`src/rtl/led_pkg.sv`:
```
// LED sequencer shared types: pattern modes and bounce direction.
// Latency: n/a (types only).
// Backpressure: n/a.
package led_pkg;

  typedef enum logic [1:0] {
    MODE_CHASE  = 2'd0,
    MODE_BOUNCE = 2'd1,
    MODE_BLINK  = 2'd2,
    MODE_OFF    = 2'd3
  } led_mode_t;

  typedef enum logic {
    DIR_UP   = 1'b0,
    DIR_DOWN = 1'b1
  } led_dir_t;

endpackage

```
`src/rtl/led_tick_gen.sv`:
```
// Prescaler: emits a 1-cycle tick every TICK_DIV enabled clk cycles.
// Latency: first tick exactly TICK_DIV cycles after en rises.
// Backpressure: none; en=0 clears the count and suppresses the tick.
module led_tick_gen #(
  parameter int TICK_DIV = 50_000_000
) (
  input  logic clk,
  input  logic rst,
  input  logic en,
  output logic tick
);

  localparam int CNT_W = $clog2(TICK_DIV + 1);
  localparam logic [CNT_W-1:0] CNT_LAST = CNT_W'(TICK_DIV - 1);

  logic [CNT_W-1:0] cnt;
  logic             tick_q;

  // Count enabled cycles; register the tick so it lands on the cycle after the wrap.
  always_ff @(posedge clk or posedge rst) begin
    if (rst) begin
      cnt    <= '0;
      tick_q <= 1'b0;
    end else if (!en) begin
      cnt    <= '0;
      tick_q <= 1'b0;
    end else if (cnt == CNT_LAST) begin
      cnt    <= '0;
      tick_q <= 1'b1;
    end else begin
      cnt    <= cnt + 1'b1;
      tick_q <= 1'b0;
    end
  end

  // Dropping en during a pending tick cancels that step.
  assign tick = tick_q & en;

endmodule

```
`src/rtl/led_sequencer.sv`:
```
// LED pattern sequencer (chase/bounce/blink/off) stepped by an internal prescaler.
// Latency: led updates at the clk edge closing the step_tick cycle.
// Backpressure: none; en=0 freezes prescaler and pattern, mode sampled on step only.
module led_sequencer
  import led_pkg::*;
#(
  parameter int NUM_LEDS = 3,
  parameter int TICK_DIV = 50_000_000
) (
  input  logic                clk,
  input  logic                rst,
  input  logic                en,
  input  logic [1:0]          mode,
  output logic [NUM_LEDS-1:0] led,
  output logic                step_tick
);

  localparam int POS_W = $clog2(NUM_LEDS + 1);
  localparam logic [POS_W-1:0]    POS_END  = POS_W'(NUM_LEDS);
  localparam logic [POS_W-1:0]    POS_LAST = POS_W'(NUM_LEDS - 1);
  localparam logic [NUM_LEDS-1:0] LED_ONE  = NUM_LEDS'(1);
  localparam logic [NUM_LEDS-1:0] LED_ALL  = {NUM_LEDS{1'b1}};

  led_mode_t           mode_sel;
  led_mode_t           cur_mode, cur_mode_nxt;
  logic [POS_W-1:0]    pos, pos_nxt;
  led_dir_t            dir, dir_nxt;
  logic                phase, phase_nxt;
  logic [NUM_LEDS-1:0] led_nxt;

  assign mode_sel = led_mode_t'(mode);

  led_tick_gen #(
    .TICK_DIV (TICK_DIV)
  ) u_tick (
    .clk  (clk),
    .rst  (rst),
    .en   (en),
    .tick (step_tick)
  );

  // Pattern state and LED drive register; only the next-state logic moves them.
  always_ff @(posedge clk or posedge rst) begin
    if (rst) begin
      cur_mode <= MODE_OFF;
      pos      <= '0;
      dir      <= DIR_UP;
      phase    <= 1'b0;
      led      <= '0;
    end else begin
      cur_mode <= cur_mode_nxt;
      pos      <= pos_nxt;
      dir      <= dir_nxt;
      phase    <= phase_nxt;
      led      <= led_nxt;
    end
  end

  // Next-state/LED decode: hold everything unless a step is taken.
  always_comb begin
    cur_mode_nxt = cur_mode;
    pos_nxt      = pos;
    dir_nxt      = dir;
    phase_nxt    = phase;
    led_nxt      = led;
    if (step_tick) begin
      if (mode_sel != cur_mode) begin
        // New pattern restarts from its first frame.
        cur_mode_nxt = mode_sel;
        pos_nxt      = '0;
        dir_nxt      = DIR_UP;
        phase_nxt    = 1'b1;
        case (mode_sel)
          MODE_CHASE, MODE_BOUNCE: led_nxt = LED_ONE;
          MODE_BLINK:              led_nxt = LED_ALL;
          default:                 led_nxt = '0;
        endcase
      end else begin
        // Out-of-range position recovers to 0 in every mode.
        if (pos > POS_END) pos_nxt = '0;
        case (cur_mode)
          MODE_CHASE: begin
            // pos == NUM_LEDS is the dark gap frame before wrapping.
            if (pos >= POS_END) begin
              pos_nxt = '0;
              led_nxt = LED_ONE;
            end else if (pos == POS_LAST) begin
              pos_nxt = POS_END;
              led_nxt = '0;
            end else begin
              pos_nxt = pos + 1'b1;
              led_nxt = LED_ONE << pos_nxt;
            end
          end
          MODE_BOUNCE: begin
            if (pos >= POS_END || NUM_LEDS == 1) begin
              pos_nxt = '0;
              dir_nxt = DIR_UP;
              led_nxt = LED_ONE;
            end else begin
              // Turn around at the ends so end LEDs are lit for one step only.
              if (dir == DIR_UP) begin
                if (pos == POS_LAST) begin
                  pos_nxt = pos - 1'b1;
                  dir_nxt = DIR_DOWN;
                end else begin
                  pos_nxt = pos + 1'b1;
                end
              end else begin
                if (pos == '0) begin
                  pos_nxt = POS_W'(1);
                  dir_nxt = DIR_UP;
                end else begin
                  pos_nxt = pos - 1'b1;
                end
              end
              led_nxt = LED_ONE << pos_nxt;
            end
          end
          MODE_BLINK: begin
            phase_nxt = ~phase;
            led_nxt   = phase ? '0 : LED_ALL;
          end
          default: begin
            led_nxt = '0;
          end
        endcase
      end
    end
  end

endmodule

```
`config.mk`:
```
export PLATFORM = asap7
export DESIGN_NAME = led_sequencer
export DESIGN_NICKNAME = d
export VERILOG_FILES = /design/src/rtl/led_pkg.sv /design/src/rtl/led_tick_gen.sv /design/src/rtl/led_sequencer.sv
export SDC_FILE = /design/constraint.sdc
export NUM_CORES = 1
export LEC_CHECK = 0
export ABC_AREA = 0
export ABC_CLOCK_PERIOD_IN_PS = 250
export BUFFER_PORTS_ARGS = -buffer_cell BUFx2_ASAP7_75t_R
export CORE_ASPECT_RATIO = 0.8
export CORE_MARGIN = 1.5
export CORE_UTILIZATION = 50
export CORNER = BC
export DETAILED_ROUTE_END_ITERATION = 8
export PLACE_DENSITY = 0.69
export SLEW_MARGIN = 10
export SYNTH_ARGS = -nofsm -noshare
export SYNTH_HDL_FRONTEND = slang
export SYNTH_HIERARCHICAL = 1
export SYNTH_MINIMUM_KEEP_SIZE = 0
export SYNTH_SLANG_ARGS = --single-unit
```
`constraint.sdc`:
```
# times in ps, capacitances in fF
create_clock -name clk -period 250 [get_ports clk]
set_input_delay 50 -clock clk [delete_from_list [all_inputs] [get_ports clk]]
set_output_delay 50 -clock clk [all_outputs]
set_load 5 [all_outputs]
```
Word-level counts from Yosys, hierarchy flattened
Index checks and enable logic that the tools add are counted.
Operators by class
  bitwise operators: 2
  reductions and logical operators: 11
  shift operators: 2
  eq/ne operators: 7
  multiply operators: 0
  multiplexer cells: 31
  add/sub/neg operators: 3
  $lt $le $gt $ge: 1
  divide/modulo/power cells: 0
Operator list (count)
  $mux W26: 2
  $add A26 B1 Y26 const B: 1
  $eq A26 B26 Y1 const B: 1
  $mux W2: 11
  $mux W3: 5
  $mux W1: 10
  $pmux W3 S3: 1
  $reduce_and A2 Y1: 4
  $eq A2 B2 Y1 const B: 3
  $logic_not A2 Y1: 3
  $pmux W3 S2: 1
  $shl A1 B2 Y3 const A: 2
  $eq A2 B1 Y1 const B: 2
  $pmux W2 S2: 1
  $reduce_bool A2 Y1: 2
  $reduce_bool A3 Y1: 1
  $add A2 B1 Y2 const B: 1
  $ge A2 B2 Y1 const B: 1
  $ne A2 B2 Y1: 1
  $reduce_or A2 Y1: 1
  $sub A2 B1 Y2 const B: 1
  $and A1 B1 Y1: 1
  $not A1 Y1: 1
Word-level totals
  logic and storage cells: 64
  bits of input ports: 5
  output and inout port bits: 4
  bits in latches: 0
  bits in read-only memories: 0
  bits in registers: 36
  memories kept: 0
  memory bits (writable): 0

Longest topological paths before layout
Gate-level depths: netlist of the first run.
  depth in word-level cells: 11
  mapped depth: 7
  gate-level depth less buffers: 5

Modules after synthesis
Netlist of the first run, hierarchy kept.
By module, submodules not included
  led_tick_gen: instances 1, area each 19.902 um^2, seq. area each 10.235 um^2, cells each 128
  led_sequencer: instances 1, area each 8.835 um^2, seq. area each 3.412 um^2, cells each 66

Worst setup path after synthesis of the first run
No wires, ideal clock.
  path kind: register to register
  from: reg u_tick.cnt[0]
  to: reg u_tick.cnt[20]
  path buffers: 2
  data required time: 244.1 ps
  library setup time: 5.9 ps
  arrival time: 212.1 ps
  path slack: 31.9 ps
  period minus slack after synthesis: 218.1 ps
  cell stages (with the launch flop): 8
  path through: DFFASRHQNx1 > OR4x2 > OR2x2 > BUFx6f > OR4x1 > AND2x2 > BUFx6f > OA211x2
On the way
  longest elaborated chain between the ends: 3
  elaborated cells between the ends (all ways): 4
  classes of those cells: add/sub (1); eq/ne (1); mux (2)
Ends and longest elaborated chain
  start: declaration: line led_tick_gen.sv:16  | logic [CNT_W-1:0] cnt;
  start signal: assignment: line led_tick_gen.sv:31  | cnt <= cnt + 1'b1;
  $add A26 B1 Y26 / $eq A26 B26 Y1 (equally long branches): line led_tick_gen.sv:31, led_tick_gen.sv:27
  $mux W26 (*): line led_tick_gen.sv:27  | end else if (cnt == CNT_LAST) begin
  $mux W26 (*): line led_tick_gen.sv:24  | end else if (!en) begin
Every way passes the cells marked *; elsewhere a longest branch is shown, timed or not.
A chain may end at the register's enable or synchronous reset.

Final worst setup path of the first run
  from: reg u_tick.cnt[1]
  to: reg u_tick.cnt[25]
The elaborated chain is that of the path after synthesis.

==> summary.txt, run 1 <==
Outcome
  – Status: finished clean

Clocking
  – Post-CTS Resized: 0
  – Worst-Skew Late Latency: 38 ps
  – CTS H-tree lvls: 2
  – Post-CTS setup buffer count: 0
  – Max Buffers Root-to-Sink: 2
  – CTS Root Cell: BUFx2
  – CTS Buf Count: 5
  – Hold buffer count at CTS: 0
  – Worst-path clk slew: 24 ps
  – Clk sinks: 36
  – CTS tree: done

Die
  – Core Region: 54.6 um2
  – # IOs: 9
  – Die Wd: 11.5 um
  – Row Count: 24
  – Initial Util: 0.526
  – Die area: 112 um2
  – Die Ht: 9.78 um

Worst setup path
  – Max incr delay on CP: 54 ps
  – Critical path depth: 5
  – FF-to-FF path depth: 5
  – CP Launch Type: flop
  – FF-to-FF Start: u_tick/cnt[1]
  – Crit-path slowest cell: DFFASRHQNx1
  – Crit-path leading delay family: simple AND/OR/NAND/NOR gates
  – Worst Setup SP: u_tick/cnt[1]
  – Worst path cell trace: OR4x2 -> OR3x1 -> OR4x1 -> OAI21x1 -> AND3x1
  – Worst R2R Setup Slack: 25 ps
  – Crit path max fanout: 8
  – Worst EP required: 276 ps
  – Critical path endpoint category: flop
  – CP arrival: 251 ps
  – Type of the worst setup path: flop to flop
  – CP Buf/Inv Count: 0
  – Crit path to: u_tick/cnt[25]
  – Reg-to-reg endpoint: u_tick/cnt[25]

STA
  – Highest Clock Rate: 4440 MHz
  – Unrepaired setup endpoints after global routing: no
  – Worst-margin pin slew: 164 ps
  – Final Critical Period: 225 ps
  – Fin Setup TNS: 0 ps
  – Final worst-path cycle share: 0.900
  – Layout Skew: 3.15 ps
  – Slew Viols, Final: 0
  – Relative slew margins: 0.486
  – Final hold vios: 0
  – # setup viols final: 0

Power
  – VDD IR max: 0.00261 V
  – Lkg Pwr: 14.5 nW
  – PwrDens: 10200 mW/mm2

GRT
  – First-pass GRT wire length: 792 um
  – Global route overflow: 0
  – Number of global-route vias before repair: 1685
  – Total GRT Usage: 0.0531
  – M2 Use GR: 0.150
  – GR peak layer: M2
  – M3 usage: 0.0836
  – Largest net degree at the start of global routing: 28
  – GRT M4 Usage: 0.0161

Yosys
  – Xor/xnor share of the synthesized area: 0.0401
  – Mapped cell area: 28.7 um2
  – Main combinational cell family by area after synthesis: simple AND/OR/NAND/NOR gates
  – Number of synthesized register bits: 36
  – Syn. warnings: 33
  – Post-synthesis adder-cell area fraction: 0
  – Syn_area_per_cell: 0.148 um2
  – Simple-gate share of the synthesized area: 0.300
  – Syn Inst Count: 194
  – Distinct cells, synth: 29
  – Compound-Gate Fraction of Synth Area: 0.123
  – Sequential area share after synthesis: 0.475

Place
  – HPWL Detailed: 358 um
  – Placer congestion estimate: 0.529
  – Port Buffers: 8
  – Placed Cells incl. Taps: 278
  – Placed cell area: 31.5 um2

Routing
  – DRC: 0
  – Vias: 1900
  – Vias per cell: 6.64
  – WL final: 476 um
  – DR WL/cell: 1.66 um
  – 1st-pass router iterations: 2
  – Final antenna-violating net count: 0
  – Initial DRC Count: 32

Cells and area
  – Final Non-Filler Cells: 286
  – # diodes: 0
  – Share of layout cells above drive strength 1: 0.261
  – Final nets: 242
  – Syn-to-layout area delta: 12.4%
  – Fin area: 32.3 um2
  – Fill cells: 303

Hold path
  – Hold Path Class: primary input to asynchronous set/reset pin

Flow run
  – Max-cap viol count: 0
[worst register-to-register path, stage by stage, from the launching register on]
cell	delay, ps
DFFASRHQNx1	54
OR4x2	44
OR3x1	39
OR4x1	44
OAI21x1	13
AND3x1	19
[stage by stage]
step	total power, mW	setup WS, ps	hold WS, ps	utilization
2_1_floorplan	0.192	31.9	41.5	-
3_5_place_dp	0.198	29.7	43.3	0.577
5_1_grt	0.342	17.7	21.2	0.592
6_report	0.331	25.0	22.8	0.592
3_3_place_gp	0.198	31.5	42.8	0.577
4_1_cts	0.332	24.8	22.2	0.592
[cells in the mapped netlist]
cell type | number | area, um2
OR3x2 | 1 | 0.102
OAI22x1 | 1 | 0.146
AOI21x1 | 1 | 0.117
OA22x2 | 2 | 0.292
BUFx2 | 4 | 0.292
NAND2x1 | 17 | 1.49
NOR2x1 | 3 | 0.262
AND2x2 | 9 | 0.787
AO21x1 | 2 | 0.175
BUFx4f | 2 | 0.233
XOR2x2 | 5 | 0.802
OR2x2 | 8 | 0.700
NAND2x2 | 1 | 0.146
OR5x1 | 5 | 0.583
DFFASRHQNx1 | 36 | 13.6
TIEHIx1 | 2 | 0.0875
BUFx6f | 3 | 0.437
XOR2x1 | 2 | 0.350
AND3x1 | 22 | 1.92
OR3x1 | 13 | 1.14
INVx2 | 1 | 0.0583
AO32x1 | 1 | 0.117
OAI21x1 | 9 | 1.05
OA21x2 | 7 | 0.714
OR4x1 | 12 | 1.22
OA211x2 | 8 | 0.933
INVx1 | 15 | 0.656
NOR3x1 | 1 | 0.160
OR4x2 | 1 | 0.117
[cell families (layout without fill, tap and decap cells)]
logic type	count (synthesis)	in the layout
compound gates	31	31
xor+xnor	7	7
buf+inv	25	35
flops	36	36
other cells	2	36
simple gates	93	93
[routing by layer]
metal  wire length (um)  part of all wire  vias up
M1                    -                 -      723
M2                  218              0.46     1070
M3                  204              0.43       99
M4                   44             0.092        8
M5                    8             0.017        0
M6                    0                 0        0
M7                    0                 0        -
[registers in the layout (all words and copies together), names as in the netlist]
register / cells
led: 3
phase: 1
dir: 1
u_tick/tick_q: 1
cur_mode: 2
pos: 2
u_tick/cnt: 26
[cell type report]
| type | count | area, um2 | area share |
|---|---|---|---|
| Clock buffer | 7 | 0.714 | 0.0221 |
| Clock inverter | 1 | 0.0729 | 0.00226 |
| Inverter | 16 | 0.714 | 0.0221 |
| Multi-Input combinational cell | 131 | 13.3 | 0.413 |
| Sequential cell | 36 | 13.6 | 0.423 |
| Tap cell | 48 | 1.40 | 0.0433 |
| Tie cell | 36 | 1.57 | 0.0488 |
| Timing Repair Buffer | 11 | 0.846 | 0.0262 |
[power breakdown]
group,total [mW],internal (mW),switching (mW)
combinational,0.0498,0.0193,0.0305
sequential,0.144,0.137,0.00721
clock,0.137,0.0650,0.0720
total,0.331,0.221,0.110
[worst min path at each step]
stage                     start      to  slack [ps]
after floorplan             dir     dir          42
after global placement      dir     dir          43
after detailed placement    dir     dir          43
after CTS                   rst  led[0]          22
after global routing        rst  pos[0]          21
final                       rst  pos[0]          23
[cell usage in the layout (no fill, tap or decap), types with 3 or more instances in the layout]
cell,instances
DFFASRHQNx1,36
TIEHIx1,36
AND3x1,22
NAND2x1,17
INVx1,15
OR3x1,13
BUFx2,13
OR4x1,12
AND2x2,9
OAI21x1,9
OA211x2,8
OR2x2,8
OA21x2,7
OR5x1,5
XOR2x2,5
NOR2x1,3
BUFx3,3
(Power assumes the default switching activity.)
==> run 2, diff against run 1 <==
Settings changed: ABC_AREA 0 to 1, CORE_MARGIN 1.5 to 1, GPL_TIMING_DRIVEN from default to 0.
==> summary.txt, run 2 <==
Die
  – # IOs: 9 (unchanged)
  – Die Ht: 9.42 um (-3.7%)
  – Row Count: 27 (+13%)
  – Die Wd: 11.3 um (-1.8%)
  – Die area: 106 um2 (-5.4%)
  – Initial Util: 0.511 (-0.0153)
  – Core Region: 67.3 um2 (+23%)

Routing
  – Initial DRC Count: 15 (-53%)
  – DR WL/cell: 1.47 um (-11%)
  – Vias per cell: 5.95 (-10%)
  – Final antenna-violating net count: 0 (unchanged)
  – 1st-pass router iterations: 3 (+1)
  – DRC: 0 (unchanged)
  – Vias: 2160 (+14%)
  – WL final: 535 um (+12%)

Clocking
  – Hold buffer count at CTS: 0 (unchanged)
  – Clk sinks: 36 (unchanged)
  – Worst-path clk slew: 26 ps (+2 ps)
  – Max Buffers Root-to-Sink: 2 (unchanged)
  – CTS Root Cell: BUFx2
  – CTS H-tree lvls: 2 (unchanged)
  – Post-CTS Resized: 0 (unchanged)
  – Worst-Skew Late Latency: 39 ps (about the same)
  – CTS tree: done
  – Post-CTS setup buffer count: 0 (unchanged)
  – CTS Buf Count: 5 (unchanged)

Yosys
  – Mapped cell area: 34.4 um2 (+20%)
  – Distinct cells, synth: 27 (-6.9%)
  – Syn_area_per_cell: 0.133 um2 (-10%)
  – Syn Inst Count: 259 (+34%)
  – Synth top area cells: DFFASRHQNx1 (40%), NOR2x1 (14%), NAND2x1 (9.9%)
  – Post-synth top area cell: DFFASRHQNx1
  – Syn. warnings: 33 (unchanged)
  – Post-synth ARST share: 1.00 (unchanged)
  – Number of synthesized register bits: 36 (unchanged)
  – Most frequent cell after synthesis: NOR2x1
  – Synth Flop Type: DFFASRHQNx1
  – Synth top area share: 0.397 (-0.0783)
  – Top post-synthesis cells by count: NOR2x1 (55), NAND2x1 (39), DFFASRHQNx1 (36)
  – Sequential area share after synthesis: 0.397 (-0.0783)

Worst setup path
  – Worst Setup SP: u_tick/cnt[0]
  – FF-to-FF path depth: 7 (+2)
  – Critical path endpoint category: flop
  – Reg-to-reg endpoint: u_tick/cnt[20]
  – CP Launch Type: flop
  – Crit path max fanout: 10 (+2)
  – Worst R2R Setup Slack: 52 ps (+27 ps)
  – FF-to-FF Start: u_tick/cnt[0]
  – Worst EP required: 276 ps (about the same)
  – Type of the worst setup path: flop to flop
  – CP arrival: 224 ps (-27 ps)

Cells and area
  – Most flops, register: u_tick/cnt
  – Share of layout cells above drive strength 1: 0.162 (-0.0987)
  – Most frequent cells in the layout: NOR2x1 (55), NAND2x1 (39), DFFASRHQNx1 (36), TIEHIx1 (36), INVx1 (33)
  – Top flop regs: u_tick/cnt (26), led (3)
  – # diodes: 0 (unchanged)
  – Syn-to-layout area delta: 12.8%
  – Final nets: 313 (+29%)
  – Commonest non-fill, non-tap cell in the layout: NOR2x1
  – Max reg flops: 26 (unchanged)

Hold path
  – Hold Path Class: primary input to asynchronous set/reset pin

Place
  – HPWL Detailed: 423 um (+18%)
  – Placer congestion estimate: 0.523 (-1.1%)
  – Port Buffers: 8 (unchanged)

STA
  – Highest Clock Rate: 5060 MHz (+14%)
  – Unrepaired setup endpoints after global routing: no
  – Final Critical Period: 198 ps (-27.4 ps)
  – Final worst-path cycle share: 0.790 (-0.110)
  – Worst-margin pin slew: 164 ps (+0.0372 ps)
  – Fin Setup TNS: 0 ps (unchanged)
  – Slew Viols, Final: 0 (unchanged)
  – # setup viols final: 0 (unchanged)
  – Relative slew margins: 0.486 (about the same)
  – Fin Hold WS: 20.2 ps (-2.53 ps)
  – Final hold vios: 0 (unchanged)
  – Layout Skew: 3.58 ps (+0.427 ps)

Power
  – PwrDens: 8780 mW/mm2 (-14%)
  – VDD IR max: 0.00310 V (+19%)
  – Lkg Pwr: 17.2 nW (+19%)

GRT
  – Number of global-route vias before repair: 2010 (+19%)
  – Total GRT Usage: 0.0667 (+0.0136)
  – First-pass GRT wire length: 902 um (+14%)
  – Largest net degree at the start of global routing: 28 (unchanged)
  – Global route overflow: 0 (unchanged)

Flow run
  – Max-cap viol count: 0 (unchanged)

Outcome
  – Status: finished clean
## run 2: cell count changes after synthesis, sizes merged, moves of 4 or more
cell | before | now
NOR2 | 3 | 59
AOI21 | 1 | 14
OR3 | 14 | 2
OR4 | 13 | 1
NAND3 | 0 | 7
BUF | 9 | 5
INV | 16 | 35
AND3 | 22 | 14
NAND2 | 18 | 42
OA211 | 8 | 2
AND2 | 9 | 5
OR5 | 5 | 0
OR2 | 8 | 1
## run 2: cell families after synthesis
kind of cell | synth area share
xor gates and xnor gates | 0.0424
DFF | 0.397
buffers and inverters | 0.0602
other | 0.00254
and+or+nand+nor | 0.378
AOI/OAI and AO/OA | 0.120
## run 2: area by class of cell
class                           count  area, um2
Clock inverter                      1     0.0729
Sequential cell                    36       13.6
Fill cell                         389       28.5
Multi-Input combinational cell    181       18.6
Timing Repair Buffer                8      0.583
Inverter                           35       1.56
Tie cell                           36       1.57
Tap cell                           54       1.57
Clock buffer                        7      0.671
Buffer                              5      0.510
## run 2: stage by stage
step / power [mW] / setup WS, ps / util / cells / cell area (um2)
global placement: 0.209 / 46.2 / 0.565 / 355 / 38.1
detailed placement: 0.209 / 46.8 / 0.565 / 355 / 38.1
global route: 0.351 / 46.3 / 0.576 / 363 / 38.8
finish: 0.341 / 52.4 / 0.576 / 363 / 38.8
floorplan: 0.200 / 64.7 / - / 293 / 35.9
CTS: 0.343 / 53.1 / 0.576 / 363 / 38.8
## run 2: routing by layer
metal / global-route usage / vias up / wire [um]
M1: - / 864 / -
M2: 0.157 / 1230 / 232
M3: 0.134 / 59 / 263
M4: 0.0186 / 7 / 32
M5: 0.0149 / 0 / 6
M6: 0 / 0 / 0
M7: 0 / - / 0
## run 2: how the worst max path moves through the flow
stage / slack (ps) / endpoint / cells past startpoint
global placement: 46 / dir / 7
floorplan: 65 / dir / 6
CTS: 53 / u_tick/cnt[17] / 7
detailed placement: 47 / dir / 7
global route: 46 / u_tick/cnt[25] / 7
finish: 52 / u_tick/cnt[20] / 7
## run 2: critical path, cell delays in order, from the launching register on
cell,delay [ps]
DFFASRHQNx1,55
NOR2x2,20
NAND2x2,20
NOR2x2,15
NAND3x1,19
OAI21x1,17
BUFx6f,23
AOI21x1,12
## run 2: where the power goes
| group | internal, mW | total, mW | switching, mW |
|---|---|---|---|
| clock | 0.0612 | 0.136 | 0.0745 |
| combinational | 0.0193 | 0.0609 | 0.0416 |
| sequential | 0.139 | 0.144 | 0.00541 |
==> run 3, diff against run 2 <==
Settings changed: ABC_CLOCK_PERIOD_IN_PS 250 to 180, PLACE_DENSITY 0.69 to 0.71.
Clock period 250 ps to 180 ps, I/O delays scaled along.
==> summary.txt, run 3 (synthesis results as in run 2) <==
Outcome
  – Status: finished clean

STA
  – Unrepaired setup endpoints after global routing: yes
  – Final hold vios: 0 (unchanged)
  – Highest Clock Rate: 5560 MHz (+9.9%)
  – Worst-margin pin slew: 168 ps (+3.73 ps)
  – Final worst-path cycle share: 0.999 (+0.209)
  – Final Critical Period: 180 ps (-17.8 ps)
  – Slew Viols, Final: 0 (unchanged)
  – Layout Skew: 3.67 ps (+0.0916 ps)
  – # setup viols final: 0 (unchanged)
  – Relative slew margins: 0.475 (-0.0116)
  – Fin Setup TNS: 0 ps (unchanged)

Clocking
  – Clk sinks: 36 (unchanged)
  – CTS tree: done
  – Worst-path clk slew: 24 ps (-2 ps)
  – CTS H-tree lvls: 2 (unchanged)
  – CTS Root Cell: BUFx2
  – Worst-Skew Late Latency: 38 ps (about the same)
  – Max Buffers Root-to-Sink: 2 (unchanged)
  – CTS Buf Count: 5 (unchanged)

Cells and area
  – Most frequent cells in the layout: NOR2x1 (51), NAND2x1 (36), DFFASRHQNx1 (36), TIEHIx1 (36), INVx1 (33)
  – Fill cells: 366 (-5.9%)
  – Syn-to-layout area delta: 19.8%
  – Final core utilization: 0.612 (+0.0360)
  – Commonest non-fill, non-tap cell in the layout: NOR2x1
  – Share of layout cells above drive strength 1: 0.237 (+0.0753)
  – Max reg flops: 26 (unchanged)
  – Fin area: 41.2 um2 (+6.2%)
  – Top flop regs: u_tick/cnt (26), led (3)
  – Most flops, register: u_tick/cnt
  – # diodes: 0 (unchanged)
  – Final nets: 334 (+6.7%)
  – Final Non-Filler Cells: 383 (+5.5%)

Power
  – VDD IR max: 0.00320 V (+3.0%)
  – Lkg Pwr: 20.3 nW (+18%)
  – PwrDens: 11300 mW/mm2 (+29%)
  – PnR Total Power: 467 uW (+37%)

Place
  – Placed cell area: 38.1 um2 (unchanged)
  – HPWL Detailed: 408 um (-3.5%)
  – Placed Cells incl. Taps: 355 (unchanged)
  – Port Buffers: 8 (unchanged)
  – Placer congestion estimate: 0.519 (-0.80%)

Worst setup path
  – Crit path max fanout: 6 (-4)
  – Max incr delay on CP: 52 ps (-3 ps)
  – Worst EP required: 204 ps (-72 ps)
  – Critical path endpoint category: flop
  – CP arrival: 204 ps (-20 ps)
  – CP Launch Type: flop
  – Crit-path slowest cell: DFFASRHQNx1
  – Type of the worst setup path: flop to flop
  – Worst path cell trace: NOR2x2 -> NAND2x2 -> NOR2x2 -> BUFx6f -> BUFx6f -> XOR2x2 -> NOR2x1

GRT
  – Global route overflow: 0 (unchanged)
  – First-pass GRT wire length: 951 um (+5.4%)
  – Total GRT Usage: 0.0704 (+0.00360)
  – Number of global-route vias before repair: 2069 (+2.9%)
  – Largest net degree at the start of global routing: 28 (unchanged)

Die
  – Row Count: 27 (unchanged)
  – Initial Util: 0.511 (unchanged)
  – Die Ht: 9.42 um (unchanged)
  – # IOs: 9 (unchanged)
  – Die Wd: 11.3 um (unchanged)
  – Core Region: 67.3 um2 (unchanged)
  – Die area: 106 um2 (unchanged)

Flow run
  – Max-cap viol count: 0 (unchanged)

Routing
  – Initial DRC Count: 30 (+15)
  – WL final: 552 um (+3.2%)
  – Vias: 2254 (+4.4%)
  – Vias per cell: 5.89 (-1.1%)
  – DRC: 0 (unchanged)
  – DR WL/cell: 1.44 um (-2.2%)
  – 1st-pass router iterations: 3 (unchanged)
  – Final antenna-violating net count: 0 (unchanged)

Hold path
  – Hold Path Class: primary input to asynchronous set/reset pin
==> run 3: cell types whose count changed in the layout (fill, tap and decap cells not counted) <==
cell | previous run | this run
NOR2x1 | 55 | 51
BUFx6f | 2 | 4
NAND3x1 | 7 | 6
NAND2x2 | 3 | 6
NAND2x1 | 39 | 36
NAND3x2 | 0 | 1
NOR2x2 | 4 | 8
BUFx3 | 0 | 19
INVx3 | 1 | 0
==> run 3: per-stage QoR <==
step | worst slack (ps) | hold slack [ps]
2_1_floorplan | 0.912 | 33.5
3_3_place_gp | -11.1 | 42.4
3_5_place_dp | -11.7 | 42.7
4_1_cts | 0.00330 | 7.73
5_1_grt | -6.01 | 6.78
6_report | 0.204 | 8.06
==> run 3: worst paths after layout <==
check	from	to	slack, ps	depth (start not counted)
setup / recovery	u_tick/cnt[1]	u_tick/cnt[7]	0.2	7
hold / removal	rst	pos[0]	8	2
setup reg to reg	u_tick/cnt[1]	u_tick/cnt[7]	0.2	7
hold reg to reg	u_tick/cnt[18]	u_tick/cnt[18]	43	1
max in group asynchronous	rst	u_tick/cnt[12]	114	2
min in group clk	mode[1]	cur_mode[1]	13	2
==> run 3: layer usage <==
layer  vias to the layer above  GRT usage  share of wire  routed length, um
M7                           -          0              0                  0
M6                           0          0              0                  0
M5                           0     0.0121          0.011                  6
M4                           9     0.0193          0.067                 37
M3                          87      0.139           0.51                284
M2                        1254      0.171           0.40                223
M1                         904          -              -                  -
==> run 3: critical path, delay by kind of cell, from the launching register on <==
kind	cells	cell delay, ps
XOR/XNOR	1	19
buffers and inverters	2	33
AND/OR/NAND/NOR	4	60
flip-flops	1	52
==> run 3: timing repair <==
| action | CTS | global route |
|---|---|---|
| cloned | 1 | 0 |
| setup endpoints to repair | 13 | 16 |
| hold buffers | 0 | 0 |
| pin swaps | 6 | 12 |
| setup buffers | 13 | 8 |
| resized for setup | 5 | 6 |
==> run 3: power by group <==
| group | internal, mW | switching [mW] | total, mW | leakage [nW] |
|---|---|---|---|---|
| logic | 0.0300 | 0.0589 | 0.0889 | 16.1 |
| registers | 0.192 | 0.00710 | 0.200 | 3.76 |
| clock network | 0.0820 | 0.0965 | 0.179 | 0.489 |
| total | 0.304 | 0.162 | 0.467 | 20.3 |
==> run 3: layout make-up <==
class	instances	area (um2)	area share
tie cells	36	1.57	0.0382
flip-flops and latches	36	13.6	0.331
multi-input cells	181	19.1	0.464
plain buffers	5	0.510	0.0124
repair buffers	29	2.54	0.0615
well taps	54	1.57	0.0382
clock buffers	7	0.671	0.0163
inverters	35	1.56	0.0378
